File: src/rtl/noc_output_arbiter.sv
// Wormhole switch allocator for one NoC output port.
// Round-robin head arbitration, packet lock, registered output link.
module noc_output_arbiter #(
  parameter int N         = 5,
  parameter int DataWidth = 32
) (
  input  logic                   clk,
  input  logic                   rst_n,
  input  logic [N-1:0]           in_valid,
  input  logic [N-1:0]           in_head,
  input  logic [N-1:0]           in_tail,
  input  logic [N*DataWidth-1:0] in_data,
  output logic [N-1:0]           in_ready,
  output logic [N-1:0]           grant,
  output logic                   out_valid,
  input  logic                   out_ready,
  output logic [DataWidth-1:0]   out_data,
  output logic                   out_head,
  output logic                   out_tail
);

  localparam int PW = (N > 1) ? $clog2(N) : 1;

  typedef enum logic {
    IDLE   = 1'b0,
    LOCKED = 1'b1
  } state_e;

  state_e               state_q, state_d;
  logic [PW-1:0]        lock_q, lock_d;
  logic [PW-1:0]        rr_q, rr_d;
  logic                 out_valid_q, out_valid_d;
  logic [DataWidth-1:0] out_data_q, out_data_d;
  logic                 out_head_q, out_head_d;
  logic                 out_tail_q, out_tail_d;

  logic [N-1:0]         req;
  logic [PW-1:0]        pick;
  logic                 found;
  logic                 can_load;
  logic                 xfer;
  logic [DataWidth-1:0] sel_data;
  logic                 sel_head;
  logic                 sel_tail;
  int                   idx;
  int                   nxt;

  assign can_load = !out_valid_q | out_ready;
  assign req      = in_valid & in_head;

  // Winner select: locked input, else first head at/after rr_q.
  always_comb begin
    pick  = '0;
    found = 1'b0;
    idx   = 0;
    if (state_q == LOCKED) begin
      pick  = lock_q;
      found = 1'b1;
    end else begin
      for (int k = 0; k < N; k++) begin
        idx = int'(rr_q) + k;
        if (idx >= N) idx = idx - N;
        if (!found && req[idx]) begin
          found = 1'b1;
          pick  = PW'(idx);
        end
      end
    end
  end

  always_comb begin
    grant = '0;
    if (found && rst_n) grant = N'(1) << pick;
  end

  assign in_ready = grant & {N{can_load}};
  assign xfer     = |(in_ready & in_valid);

  assign sel_data = in_data[int'(pick)*DataWidth +: DataWidth];
  assign sel_head = in_head[pick];
  assign sel_tail = in_tail[pick];

  always_comb begin
    state_d     = state_q;
    lock_d      = lock_q;
    rr_d        = rr_q;
    out_valid_d = out_valid_q;
    out_data_d  = out_data_q;
    out_head_d  = out_head_q;
    out_tail_d  = out_tail_q;
    nxt         = int'(pick) + 1;
    if (nxt >= N) nxt = 0;

    if (xfer) begin
      out_valid_d = 1'b1;
      out_data_d  = sel_data;
      out_head_d  = sel_head;
      out_tail_d  = sel_tail;
    end else if (out_ready) begin
      out_valid_d = 1'b0;
    end

    unique case (state_q)
      IDLE: begin
        if (xfer) begin
          rr_d = PW'(nxt);
          if (!sel_tail) begin
            state_d = LOCKED;
            lock_d  = pick;
          end
        end
      end
      LOCKED: begin
        if (xfer && sel_tail) state_d = IDLE;
      end
      default: state_d = IDLE;
    endcase
  end

  always_ff @(posedge clk or negedge rst_n) begin
    if (!rst_n) begin
      state_q     <= IDLE;
      lock_q      <= '0;
      rr_q        <= '0;
      out_valid_q <= 1'b0;
      out_data_q  <= '0;
      out_head_q  <= 1'b0;
      out_tail_q  <= 1'b0;
    end else begin
      state_q     <= state_d;
      lock_q      <= lock_d;
      rr_q        <= rr_d;
      out_valid_q <= out_valid_d;
      out_data_q  <= out_data_d;
      out_head_q  <= out_head_d;
      out_tail_q  <= out_tail_d;
    end
  end

  assign out_valid = out_valid_q;
  assign out_data  = out_data_q;
  assign out_head  = out_head_q;
  assign out_tail  = out_tail_q;

endmodule

File: config.mk
export PLATFORM = asap7
export DESIGN_NAME = noc_output_arbiter
export DESIGN_NICKNAME = d
export VERILOG_FILES = /design/src/rtl/noc_output_arbiter.sv
export SDC_FILE = /design/constraint.sdc
export NUM_CORES = 1
export LEC_CHECK = 0
export BUFFER_PORTS_ARGS = -buffer_cell BUFx2_ASAP7_75t_R
export CAP_MARGIN = 20
export CORE_MARGIN = 1
export CORE_UTILIZATION = 55
export CORNER = TC
export CTS_BUF_LIST = BUFx16f_ASAP7_75t_R
export DETAILED_ROUTE_END_ITERATION = 10
export GPL_ROUTABILITY_DRIVEN = 0
export PLACE_DENSITY_LB_ADDON = 0.08
export SYNTH_ARGS = -nofsm -noshare
export SYNTH_HDL_FRONTEND = slang
export SYNTH_SLANG_ARGS = --single-unit
File: constraint.sdc
# times in ps, capacitances in fF
create_clock -name clk -period 1210 [get_ports clk]
set_input_delay 181.5 -clock clk [delete_from_list [all_inputs] [get_ports clk]]
set_output_delay 181.5 -clock clk [all_outputs]
set_load 5 [all_outputs]
* Yosys cells after proc, flatten, opt, wreduce, memory -nomap -nowiden
Index checks and enable logic that the tools add are counted.
** Storage, ports and cells
- Bits in registers :: 42
- Input bits :: 178
- Output and inout bits :: 45
- Word-level logic and storage cells :: 105
** Cells by class
- Add/sub/neg operators :: 10
- Magnitude comparators :: 12
- Shift operators :: 2
- Multiplexer cells :: 53
- Bitwise gates (word level) :: 6
- Reductions and logical operators :: 15
** Operators by type and width (count)
- two-way mux 32 bit :: 10
- less-than comparator 32 x 5 -> 1 bit, second input constant :: 5
- variable part select 160 x 9 -> 32 bit :: 1
- two-way mux 1 bit :: 27
- binary-select mux 1 bit (select 3 bit) :: 7
- two-way mux 3 bit :: 7
- greater-or-equal comparator 4 x 3 -> 1 bit, second input constant :: 5
- subtractor 4 x 3 -> 5 bit, second input constant :: 4
- AND 5 bit :: 3
- adder 3 x 1 -> 4 bit, second input constant :: 2
- adder 3 x 2 -> 4 bit, second input constant :: 2
- logical AND 1 bit :: 6
- logical NOT 1 bit :: 5
- two-way mux 5 bit :: 1
- OR reduction 5 bit :: 1
- left shift 1 x 3 -> 5 bit, first input constant :: 1
- adder 3 x 3 -> 4 bit, second input constant :: 1
- less-than comparator 3 x 4 -> 1 bit, second input constant :: 1
- subtractor 3 x 3 -> 4 bit, second input constant :: 1
- greater-or-equal comparator 3 bit, second input constant :: 1
- AND reduction 3 bit :: 1
- NOT 1 bit :: 2
- case mux 1 bit (2 select lines) :: 1
- AND reduction 2 bit :: 1
- 2 further kinds :: 2

* Logic depth before layout (Yosys ltp)
Gate-level depths: netlist (run 1).
- Word-level depth :: 32
- Gate-level depth with buffers :: 17
- Gate-level depth less buffers :: 12

* Worst setup path before layout (run 1)
Ideal clock, no wire load.
- Path kind :: input to output
- From :: input port in_valid[3]
- To :: output port grant[2]
- Arrival time :: 517.2 ps
- Required time :: 1028.5 ps
- Path slack :: 511.4 ps
- Cell stages on the path :: 11
- Path buffers :: 2
- Cells stage by stage :: AND2x2 -> OR3x1 -> AO33x2 -> AOI21x1 -> OA21x2 -> AOI221x1 -> OAI22x1 -> BUFx2 -> BUFx2 -> AND2x2 -> AND2x2
** On the way
- Cells in the longest elaborated chain, start to end :: 24
- Elaborated cells on any way between the ends :: 43
- Those cells by class :: 1 x shift; 32 x mux; 1 x bitwise; 9 x reduce/logical
** Ends and longest elaborated chain
- start: declaration :: RTL line 9 : input logic [N-1:0] in_valid,
- AND 5 bit * :: RTL line 49 : assign req = in_valid & in_head;
- binary-select mux 1 bit (select 3 bit) :: RTL line 63 : if (!found && req[idx]) begin
- two-way mux 1 bit (not written as such) (2 in series) :: RTL line 63
- two-way mux 1 bit :: RTL line 63
- two-way mux 1 bit :: RTL line 56 : if (state_q == LOCKED) begin
- logical NOT 1 bit :: RTL line 63
- logical AND 1 bit :: RTL line 63
- two-way mux 1 bit :: RTL line 63
- (+7 left out)
- two-way mux 1 bit :: RTL line 63
- two-way mux 1 bit :: RTL line 56
- logical NOT 1 bit :: RTL line 63
- logical AND 1 bit :: RTL line 63
- two-way mux 3 bit / two-way mux 1 bit (equally long branches) :: RTL line 63
- two-way mux 3 bit / two-way mux 1 bit (equally long branches) :: RTL line 56
- left shift 1 x 3 -> 5 bit / logical AND 1 bit (equally long branches) :: RTL line 73 : if (found && rst_n) grant = N'(1) << pick;
- two-way mux 5 bit * :: RTL line 73
- end: declaration :: RTL line 14 : output logic [N-1:0] grant,
Every way passes the cells marked *; elsewhere a longest branch is shown, timed or not. The select of a mux whose other input is x is not followed.

* Worst setup path in the final report (run 1)
- From :: register rr_q[0]
- To :: register out_tail_q, in the netlist out_tail
** On the way
- Cells in the longest elaborated chain, start to end :: 29
- Elaborated cells on any way between the ends :: 71
- Those cells by class :: 9 x add/sub; 5 x order compare; 1 x shift; 44 x mux; 2 x bitwise; 10 x reduce/logical
** Ends and longest elaborated chain
- start: declaration :: RTL line 31 : logic [PW-1:0] rr_q, rr_d;
- start signal: assignment :: RTL line 132 : rr_q <= rr_d;
- parallel branches: the longest is 29 deep, another holds subtractor 4 x 3 -> 5 bit
- end signal: assignment :: RTL line 136 : out_tail_q <= out_tail_d;
- end: declaration :: RTL line 35 : logic out_tail_q, out_tail_d;
Parallel ways; which one is timed is not known. The select of a mux whose other input is x is not followed.
A chain may end at the register's enable or synchronous reset.

==> results of run 1 <==
[worst max-delay path: cells and delay by family (launching register included)]
family | cells | cell delay, ps
AND/OR/NAND/NOR | 5 | 307
AO/OA/AOI/OAI | 6 | 327
flip-flops | 1 | 133
buffers and inverters | 2 | 151
[cell usage after synthesis (all sizes together)]
cell	number	area [µm²]
OR4	2	0.204
AO32	36	4.20
AOI21	11	1.28
AO22	1	0.131
AOI211	3	0.525
NOR2	37	3.24
OA31	1	0.219
OAI22	1	0.146
AO221	3	0.437
BUF	50	4.81
OR3	72	6.31
OA22	2	0.292
AND5	2	0.408
AND2	156	13.7
AND3	17	1.49
XOR2	1	0.160
NOR3	2	0.452
AOI221	4	0.816
OA21	13	1.33
NAND2	13	1.25
OAI21	5	0.583
OA222	1	0.175
DFFASRHQN	42	15.9
TIEHI	1	0.0437
NAND3	1	0.292
AO211	1	0.233
AO33	1	0.146
MAJ	2	0.262
XNOR2	1	0.160
INV	41	1.82
OA33	1	0.146
AND4	7	0.714
AO21	48	4.37
OR2	6	0.525
AOI22	2	0.292
[area by class of cell]
| type | count | area, µm² | area share (%) |
|---|---|---|---|
| flip-flops and latches | 42 | 15.9 | 18.7 |
| well taps | 80 | 2.33 | 2.74 |
| clock inverters | 3 | 0.496 | 0.583 |
| repair buffers | 225 | 16.4 | 19.4 |
| inverters | 41 | 1.82 | 2.14 |
| clock buffers | 5 | 1.60 | 1.89 |
| multi-input cells | 453 | 44.5 | 52.4 |
| tie cells | 42 | 1.84 | 2.16 |
[metrics by stage]
step           hold slack [ps]  utilization [%]
2_1_floorplan             54.9                -
3_3_place_gp              58.5             69.7
3_5_place_dp              58.6             69.7
4_1_cts                   58.4             71.4
5_1_grt                   60.4             71.4
6_report                  58.7             71.4
[how the worst min path moves through the flow]
stage	startpoint	to	slack, ps	cells after the start
CTS	lock_q[1]	lock_q[1]	58	1
global placement	lock_q[2]	lock_q[2]	58	1
floorplan	lock_q[2]	lock_q[2]	55	1
detailed placement	lock_q[1]	lock_q[1]	59	1
finish	lock_q[1]	lock_q[1]	59	1
global route	lock_q[1]	lock_q[1]	60	1
[flip-flops by register name, summed over array words and instances, names as in the netlist]
| register | count |
|---|---|
| lock_q | 3 |
| out_data | 32 |
| out_head | 1 |
| out_tail | 1 |
| out_valid | 1 |
| rr_q | 3 |
| state_q | 1 |
[cell usage in the layout, fill, tap and decap left out, types with 2 or more instances in the layout]
cell and count:
BUFx16f 5, AOI21x1 11, OA21x2 13, INVx4 2, BUFx3 3, INVx1 39
MAJx2 2, OR3x1 71, AND4x1 7, AO221x1 2, OR4x1 2, NAND2x1 11
OAI21x1 5, DFFASRHQNx1 42, OA22x2 2, AO21x2 12, AND2x2 155, NOR2x1 37
OR2x2 6, AO21x1 36, BUFx2 222, INVx2 2, NAND2x2 2, AOI211x1 3
AND3x1 17, TIEHIx1 42, AOI221x1 4, AO32x1 35, AOI22x1 2
[kinds of logic (layout without fill, tap and decap cells)]
group                      count (synthesis)  count (layout)  synth area share (%)
buffers and inverters                     91             274                  9.89
AOI/OAI and AO/OA                        134             134                  22.8
other                                      1              42                0.0652
DFF                                       42              42                  23.7
xor gates and xnor gates                   2               2                 0.478
adders and majority gates                  2               2                 0.391
and+or+nand+nor                          315             315                  42.6
[metal layers]
layer	wire (µm)	GRT usage [%]
M2	591	29.1
M3	818	24.3
M4	280	4.17
M5	118	3.93
M6	0	0
M7	0	0
==> metrics.md, run 1 <==
| Metric | Value |
|---|---|
| Resize count post-CTS | 0 |
| Root buf cell | BUFx16f |
| Critical Path Sink | out_tail |
| Drt wl/cell | 2.03 µm |
| Worst R2R End | out_tail |
| Clock Sinks | 42 |
| Hold WC Path Type | reg2reg |
| Placed instance area | 82.9 µm² |
| Post-CTS Repair Setup Buffers | 0 |
| Skew-Pair Late Insertion Delay | 41 ps |
| Status | completed |
| CTS clk-pin slew, worst paths | 13 ps |
| Die ar. | 170 µm² |
| Max-cap violation count | 0 |
| Iteration-0 DRC Markers | 90 |
| # IOs | 223 |
| Kind of critical path | reg2reg |
| Grt ovf | 0 |
| Core Area | 119 µm² |
| # hold bufs at CTS | 0 |
| Fin crit share | 80.5% |
| Non-filler cells, final | 891 |
| Largest net degree at the start of global routing | 73 |
| IO Port Bufs | 222 |
| Die height | 13.0 µm |
| Slowest cell on crit path | DFFASRHQNx1 |
| Worst slew margin | 23.2% |
| Fill cells | 705 |
| Setup TNS | 0 ps |
| Pins Over Slew Limit | 0 |
| Syn. warnings | 1 |
| Post-place setup slack | 246 ps |
| # diodes | 0 |
| Gr usage total | 12.5% |
| HPWL Detailed | 1360 µm |
| Final setup vio count | 0 |
| CTS tree | done |
| Cell variety after synth | 46 |
| Startpoint type of the worst setup path | flop |
| Final hold vios | 0 |
| CP endpoint kind | flop |
| Least-Margin Pin Slew | 246 ps |
| # rows | 40 |
| Reg2reg setup slack | 236 ps |
| CP startpoint | rr_q[0] |
| Ratio of cells with drive above 1 in the final layout | 54.4% |
| Nets@finish | 988 |
| CP dominant cell by count | OA21x2 |
| DRC Markers | 0 |
| Max incr delay on CP | 133 ps |
| Vias after detailed routing | 6,356 |
| Flops & latches, synth | 42 |
| Initial Util | 56.4% |
| ANT nets after route | 0 |
| Finished Cell Area | 85.0 µm² |
| Area growth from synthesis to layout | 26.7% |
| Chip width | 13.0 µm |
| Final min period | 974 ps |
| Final wirelength | 1810 µm |
| Worst reg-to-reg path cell count | 13 |
| CP required | 1233 ps |
| H-Tree Depth | 2 |
| Pre-Repair DR Iteration Count | 4 |
| Fmax | 1030 MHz |
| Avg Cell Area, Syn | 0.114 µm² |
| Number of buffers created by CTS | 5 |
| Crit Reg-Reg Startpoint | rr_q[0] |
| Maximum net fanout on the critical path | 70 |
| Number of global-route vias before repair | 6,002 |
| Max Clock Skew | 3.21 ps |
| Post-Syn Instances | 587 |
| Max Root-Sink Buffers | 2 |
| Min setup slack post-route | 236 ps |
| Post-Syn Area | 67.1 µm² |
| Vias per cell | 7.13 |
| Worst path arrival time | 997 ps |
| Seq/Total Area, Yosys | 23.7% |
| CP Cell Sequence | INVx2, OR3x2, AO32x1, AOI21x1, AND5x2, OA21x2, OA31x2, NOR3x2, AND2x4, AO221x2, BUFx3, NAND2x2, OA21x2 |
| RSZ-0062 raised after global routing | false |
| First-pass GRT wire length | 2790 µm |
| Placed Instances | 883 |
Power of run 1 is not shown: default switching activity piles up to over one toggle a cycle in this logic, so the estimate is an artifact.
==> inputs of run 2 (changes only) <==
--- a/config.mk
+++ b/config.mk
@@ -5,10 +5,11 @@
 export SDC_FILE = /design/constraint.sdc
 export NUM_CORES = 1
 export LEC_CHECK = 0
+export ABC_AREA = 1
 export BUFFER_PORTS_ARGS = -buffer_cell BUFx2_ASAP7_75t_R
 export CAP_MARGIN = 20
 export CORE_MARGIN = 1
-export CORE_UTILIZATION = 55
+export CORE_UTILIZATION = 46
 export CORNER = TC
 export CTS_BUF_LIST = BUFx16f_ASAP7_75t_R
 export DETAILED_ROUTE_END_ITERATION = 10
==> constraint.sdc (replaced) <==
# times in ps, capacitances in fF
create_clock -name clk -period 890 [get_ports clk]
set_input_delay 133.5 -clock clk [delete_from_list [all_inputs] [get_ports clk]]
set_output_delay 133.5 -clock clk [all_outputs]
set_load 5 [all_outputs]
==> run 2 against run 1 <==
  * Clock-buffer cell count unchanged
  * Non-clock buffer count increased by 3
  * Sequential share of layout area decreased by 1.0 points
  * Routed wire length increased by 0.55%
  * Hold slack improved by 12 ps
  * Final cell count increased by 3.7%
  * Critical path depth increased by 2
  * Global-route usage decreased by 1.7 points
  * Utilization decreased by 11 points
  * Flip-flop and latch count unchanged
  * Largest cell class unchanged
  * Highest routed layer unchanged
==> metrics.md, run 2 <==
| Metric | Value |
|---|---|
| Worst reg-to-reg path cell count | 18 |
| Skew-Pair Late Insertion Delay | 42 ps |
| Least-Margin Pin Slew | 209 ps |
| Post-Syn Area | 70.5 µm² |
| Pre-Repair DR Iteration Count | 4 |
| Most instantiated library cell after synthesis | INVx1 |
| Nets@finish | 1,012 |
| Status | completed |
| CP startpoint | rr_q[1] |
| Flops & latches, synth | 42 |
| Placed Instances | 917 |
| IO Port Bufs | 222 |
| Initial Util | 47.1% |
| Setup TNS | 0 ps |
| CP endpoint kind | output pin |
| Number of global-route vias before repair | 6,149 |
| Maximum net fanout on the critical path | 36 |
| H-Tree Depth | 2 |
| Area growth from synthesis to layout | 27.6% |
| ANT nets after route | 0 |
| Grt ovf | 0 |
| Die ar. | 207 µm² |
| Gr usage total | 10.8% |
| Crit Reg-Reg Startpoint | rr_q[1] |
| Most frequent cells in the layout | BUFx2, INVx1, AO22x1 |
| Commonest non-fill, non-tap cell in the layout | BUFx2 |
| Final min period | 778 ps |
| Largest net degree at the start of global routing | 67 |
| Worst R2R End | out_data[30] |
| Avg Cell Area, Syn | 0.119 µm² |
| Ys async rst share | 100% |
| Cell variety after synth | 29 |
| Worst slew margin | 34.5% |
| Syn. warnings | 1 |
| Yosys top cell area share | 22.6% |
| Fin util | 60.1% |
| Hold WC Path Type | reg2reg |
| Top post-synthesis cells by area | DFFASRHQNx1, AO22x1, OAI21x1 |
| Post-CTS Repair Setup Buffers | 0 |
| Iteration-0 DRC Markers | 131 |
| Chip width | 14.4 µm |
| Vias per cell | 6.57 |
| Fin Hold WS | 70.9 ps |
| Max-cap violation count | 0 |
| Reg2reg setup slack | 129 ps |
| Kind of critical path | reg2out |
| Non-filler cells, final | 924 |
| Fin crit share | 87.4% |
| Clock Sinks | 42 |
| Pins Over Slew Limit | 0 |
| Max Clock Skew | 3.16 ps |
| Final setup vio count | 0 |
| DRC Markers | 0 |
| # IOs | 223 |
| Max Root-Sink Buffers | 2 |
| Root buf cell | BUFx16f |
| Post-Syn Instances | 594 |
| First-pass GRT wire length | 2930 µm |
| CP required | 757 ps |
| Most Used Layer, Global Route | M2 |
| HPWL Detailed | 1470 µm |
| Final wirelength | 1820 µm |
| Final hold vios | 0 |
| # rows | 45 |
| # diodes | 0 |
| Startpoint type of the worst setup path | flop |
| Die height | 14.4 µm |
| Core Area | 150 µm² |
| CTS tree | done |
| Primary FF master, synth | DFFASRHQNx1 |
| Number of buffers created by CTS | 5 |
| M3 Usage GRT | 20.9% |
| Worst path arrival time | 645 ps |
| Yosys top cell by area | DFFASRHQNx1 |
| Synth cell count leaders | INVx1, AO22x1, NOR2x1, OAI21x1, NAND2x1 |
| Largest register FFs | 32 |
| RSZ-0062 raised after global routing | false |
| Fmax | 1280 MHz |
| Ratio of cells with drive above 1 in the final layout | 39.1% |
| # hold bufs at CTS | 0 |
| Critical Path Sink | in_ready[4] |
| Vias after detailed routing | 6,074 |
| Drt wl/cell | 1.97 µm |
| Seq/Total Area, Yosys | 22.6% |
| Resize count post-CTS | 0 |
| M2 Usage GRT | 23.9% |
| M4 usage | 3.47% |
| CTS clk-pin slew, worst paths | 11 ps |
run 2: cell types whose count changed in the layout (fill, tap and decap cells not counted), sizes merged, moves of 36 or more:
cell / before / now
AO32: 36 / 0
AND2: 156 / 13
OR3: 72 / 1
OAI21: 5 / 65
AO22: 1 / 66
NAND2: 13 / 75
AO21: 48 / 6
INV: 43 / 89
run 2: critical path, stage by stage, from the launching register on:
cell         delay [ps]
DFFASRHQNx1         114
AND2x2               52
INVx2                23
NAND3x1              25
AOI21x1              15
OAI21x1              25
AOI21x1              30
NAND3x1              31
OR2x2                27
NAND2x1               9
OAI21x1              78
INVx1                22
BUFx3                48
NAND3x1              49
NOR2x1               16
BUFx2                30
run 2: cell families after synthesis:
kind of cell	count (synthesis)	synth area share, %
compound gates	199	33.4
xor+xnor	5	1.14
buf+inv	123	10.4
flops	42	22.6
other cells	1	0.0621
simple gates	224	32.4
run 2: worst min path at each step:
stage	startpoint	endpoint	slack [ps]	cells after the start
2_1_floorplan	lock_q[1]	lock_q[1]	66	3
3_3_place_gp	lock_q[1]	lock_q[1]	69	3
3_5_place_dp	lock_q[2]	lock_q[2]	71	3
4_1_cts	lock_q[2]	lock_q[2]	71	3
5_1_grt	lock_q[2]	lock_q[2]	75	3
6_report	lock_q[2]	lock_q[2]	71	3
run 2: layer usage:
metal,up-vias,routed length [µm]
M1,2425,-
M4,133,184
M5,0,128
M2,3095,665
M6,0,0
M3,421,841
M7,-,0
run 2: area by class of cell:
class | instances | area (µm²)
Fill cell | 866 | 59.6
Tap cell | 90 | 2.62
Clock inverter | 2 | 0.131
Multi-Input combinational cell | 428 | 47.2
Inverter | 87 | 3.91
Sequential cell | 42 | 15.9
Clock buffer | 5 | 1.60
Tie cell | 42 | 1.84
Timing Repair Buffer | 228 | 16.8
run 2: through the flow:
stage / worst slack (ps) / area [µm²]
2_1_floorplan: 281 / 72.3
3_3_place_gp: 117 / 88.2
3_5_place_dp: 104 / 88.2
4_1_cts: 108 / 89.9
5_1_grt: 81.8 / 89.9
6_report: 112 / 89.9
Power of run 2 is left out for the same reason.
==> inputs of run 3 (changes only) <==
--- a/config.mk
+++ b/config.mk
@@ -6,7 +6,7 @@
 export NUM_CORES = 1
 export LEC_CHECK = 0
 export ABC_AREA = 1
-export BUFFER_PORTS_ARGS = -buffer_cell BUFx2_ASAP7_75t_R
+export BUFFER_PORTS_ARGS = -buffer_cell BUFx3_ASAP7_75t_R
 export CAP_MARGIN = 20
 export CORE_MARGIN = 1
 export CORE_UTILIZATION = 46
==> run 3 against run 2 <==
  * Final cell count is the same
  * Design area is 3.6% higher
  * Via count up 1.6%
  * Die area stayed put
  * Routed wire length rose by 2.0%
  * Largest cell class unchanged
  * Highest routed layer unchanged
==> metrics.md, run 3 (same netlist as run 2, synthesis figures left out) <==
| Metric | Value |
|---|---|
| Final min period | 778 ps |
| Clock Sinks | 42 |
| M2 wire length | 657 µm |
| Max Clock Skew | 3.28 ps |
| Commonest non-fill, non-tap cell in the layout | BUFx3 |
| Initial Util | 47.1% |
| Placed Instances | 916 |
| Slowest cell on crit path | DFFASRHQNx1 |
| # hold bufs at CTS | 0 |
| Die height | 14.4 µm |
| Ratio of cells with drive above 1 in the final layout | 39.1% |
| Post-CTS Repair Setup Buffers | 0 |
| CP Cell Sequence | AND2x2, INVx2, NAND3x1, AOI21x1, OAI21x1, AOI21x1, NAND3x1, OR2x2, NAND2x1, OAI21x1, INVx1, BUFx3, NAND3x1, NOR2x1, BUFx3 |
| Worst path arrival time | 644 ps |
| Sequential cell area | 15.9 µm² |
| Non-filler cells, final | 924 |
| Final wirelength | 1860 µm |
| Final setup vio count | 0 |
| CTS tree | done |
| IO Port Bufs | 222 |
| Die ar. | 207 µm² |
| CTS clk-pin slew, worst paths | 12 ps |
| Least-Margin Pin Slew | 207 ps |
| Area of the multi-input gates | 47.2 µm² |
| Buf/Inv on CP | 4 |
| Worst slew margin | 35.4% |
| Fill cells | 860 |
| Crit path max-delay family | simple AND/OR/NAND/NOR gates |
| Grt ovf | 0 |
| Core Area | 150 µm² |
| Status | completed |
| Hold EP | lock_q[2] |
| Worst reg-to-reg path cell count | 18 |
| Hold WC Path Type | reg2reg |
| Max Root-Sink Buffers | 2 |
| H-Tree Depth | 2 |
| Worst R2R End | out_data[1] |
| HPWL Detailed | 1490 µm |
| Pins Over Slew Limit | 0 |
| # diodes | 0 |
| Final hold vios | 0 |
| DRC Markers | 0 |
| Crit Reg-Reg Startpoint | rr_q[1] |
| CP required | 757 ps |
| Wire length on M3 | 854 µm |
| Resize count post-CTS | 0 |
| Largest register FFs | 32 |
| Skew-Pair Late Insertion Delay | 43 ps |
| Pre-Repair DR Iteration Count | 3 |
| Worst hold stages | 3 |
| CP dominant cell by count | NAND3x1 |
| Number of global-route vias before repair | 6,240 |
| Setup TNS | 0 ps |
| # IOs | 223 |
| CP endpoint kind | output pin |
| Startpoint type of the worst setup path | flop |
| Most frequent cells in the layout | BUFx3, INVx1, AO22x1 |
| Worst Hold Launch | lock_q[2] |
| Root buf cell | BUFx16f |
| Fmax | 1290 MHz |
| Reg2reg setup slack | 120 ps |
| First-pass GRT wire length | 2970 µm |
| Gr usage total | 11.0% |
| Number of buffers created by CTS | 5 |
| Kind of critical path | reg2out |
| Iteration-0 DRC Markers | 116 |
| Chip width | 14.4 µm |
| Fin crit share | 87.4% |
| Largest net degree at the start of global routing | 67 |
| Vias after detailed routing | 6,173 |
| Max incr delay on CP | 112 ps |
| DR WL M4 | 195 µm |
| Max-cap violation count | 0 |
| Nets@finish | 1,011 |
| Vias per cell | 6.68 |
| # rows | 45 |
| Maximum net fanout on the critical path | 36 |
| Area growth from synthesis to layout | 32.2% |
| RSZ-0062 raised after global routing | false |
| ANT nets after route | 0 |
| Drt wl/cell | 2.01 µm |
run 3: changes by cell type in the layout (fill, tap and decap cells not counted):
cell | before | now
INVx4 | 0 | 1
INVx3 | 2 | 1
BUFx3 | 5 | 226
BUFx2 | 222 | 0
INVx2 | 6 | 7
run 3: metal layers:
layer  share of wire (%)  global-route usage [%]
M6                     0                       0
M4                    11                    3.58
M2                    35                    23.5
M3                    46                    21.5
M5                   8.0                    5.61
M7                     0                       0
run 3: worst min-delay path: stages (launching register included):
cell         delay [ps]
DFFASRHQNx1          52
INVx1                13
OAI21x1               9
NAND2x1               8
run 3: stage by stage:
| step | util (%) | hold WS (ps) | cell area [µm²] | setup WS [ps] |
|---|---|---|---|---|
| after CTS | 62.3 | 68.9 | 93.2 | 109 |
| after global placement | 61.1 | 68.4 | 91.4 | 119 |
| after global routing | 62.3 | 72.5 | 93.2 | 77.0 |
| after floorplan | - | 65.8 | 72.3 | 281 |
| after detailed placement | 61.1 | 68.7 | 91.4 | 101 |
| final | 62.3 | 68.4 | 93.2 | 112 |
run 3: how the worst max path moves through the flow:
stage | cells past startpoint | slack (ps) | startpoint | endpoint
2_1_floorplan | 14 | 281 | in_valid[3] | in_ready[2]
3_3_place_gp | 19 | 119 | in_valid[3] | lock_q[0]
3_5_place_dp | 19 | 101 | in_valid[3] | lock_q[0]
4_1_cts | 15 | 109 | rr_q[1] | in_ready[4]
5_1_grt | 16 | 77 | rr_q[0] | in_ready[4]
6_report | 15 | 112 | rr_q[1] | in_ready[4]
run 3: cell type report:
cell class	count	area share, %
clock buffers	5	1.72
clock inverters	3	0.219
inverters	87	4.19
multi-input cells	428	50.6
flip-flops and latches	42	17.1
well taps	90	2.82
tie cells	42	1.97
repair buffers	227	21.4
Power of run 3 is left out for the same reason.
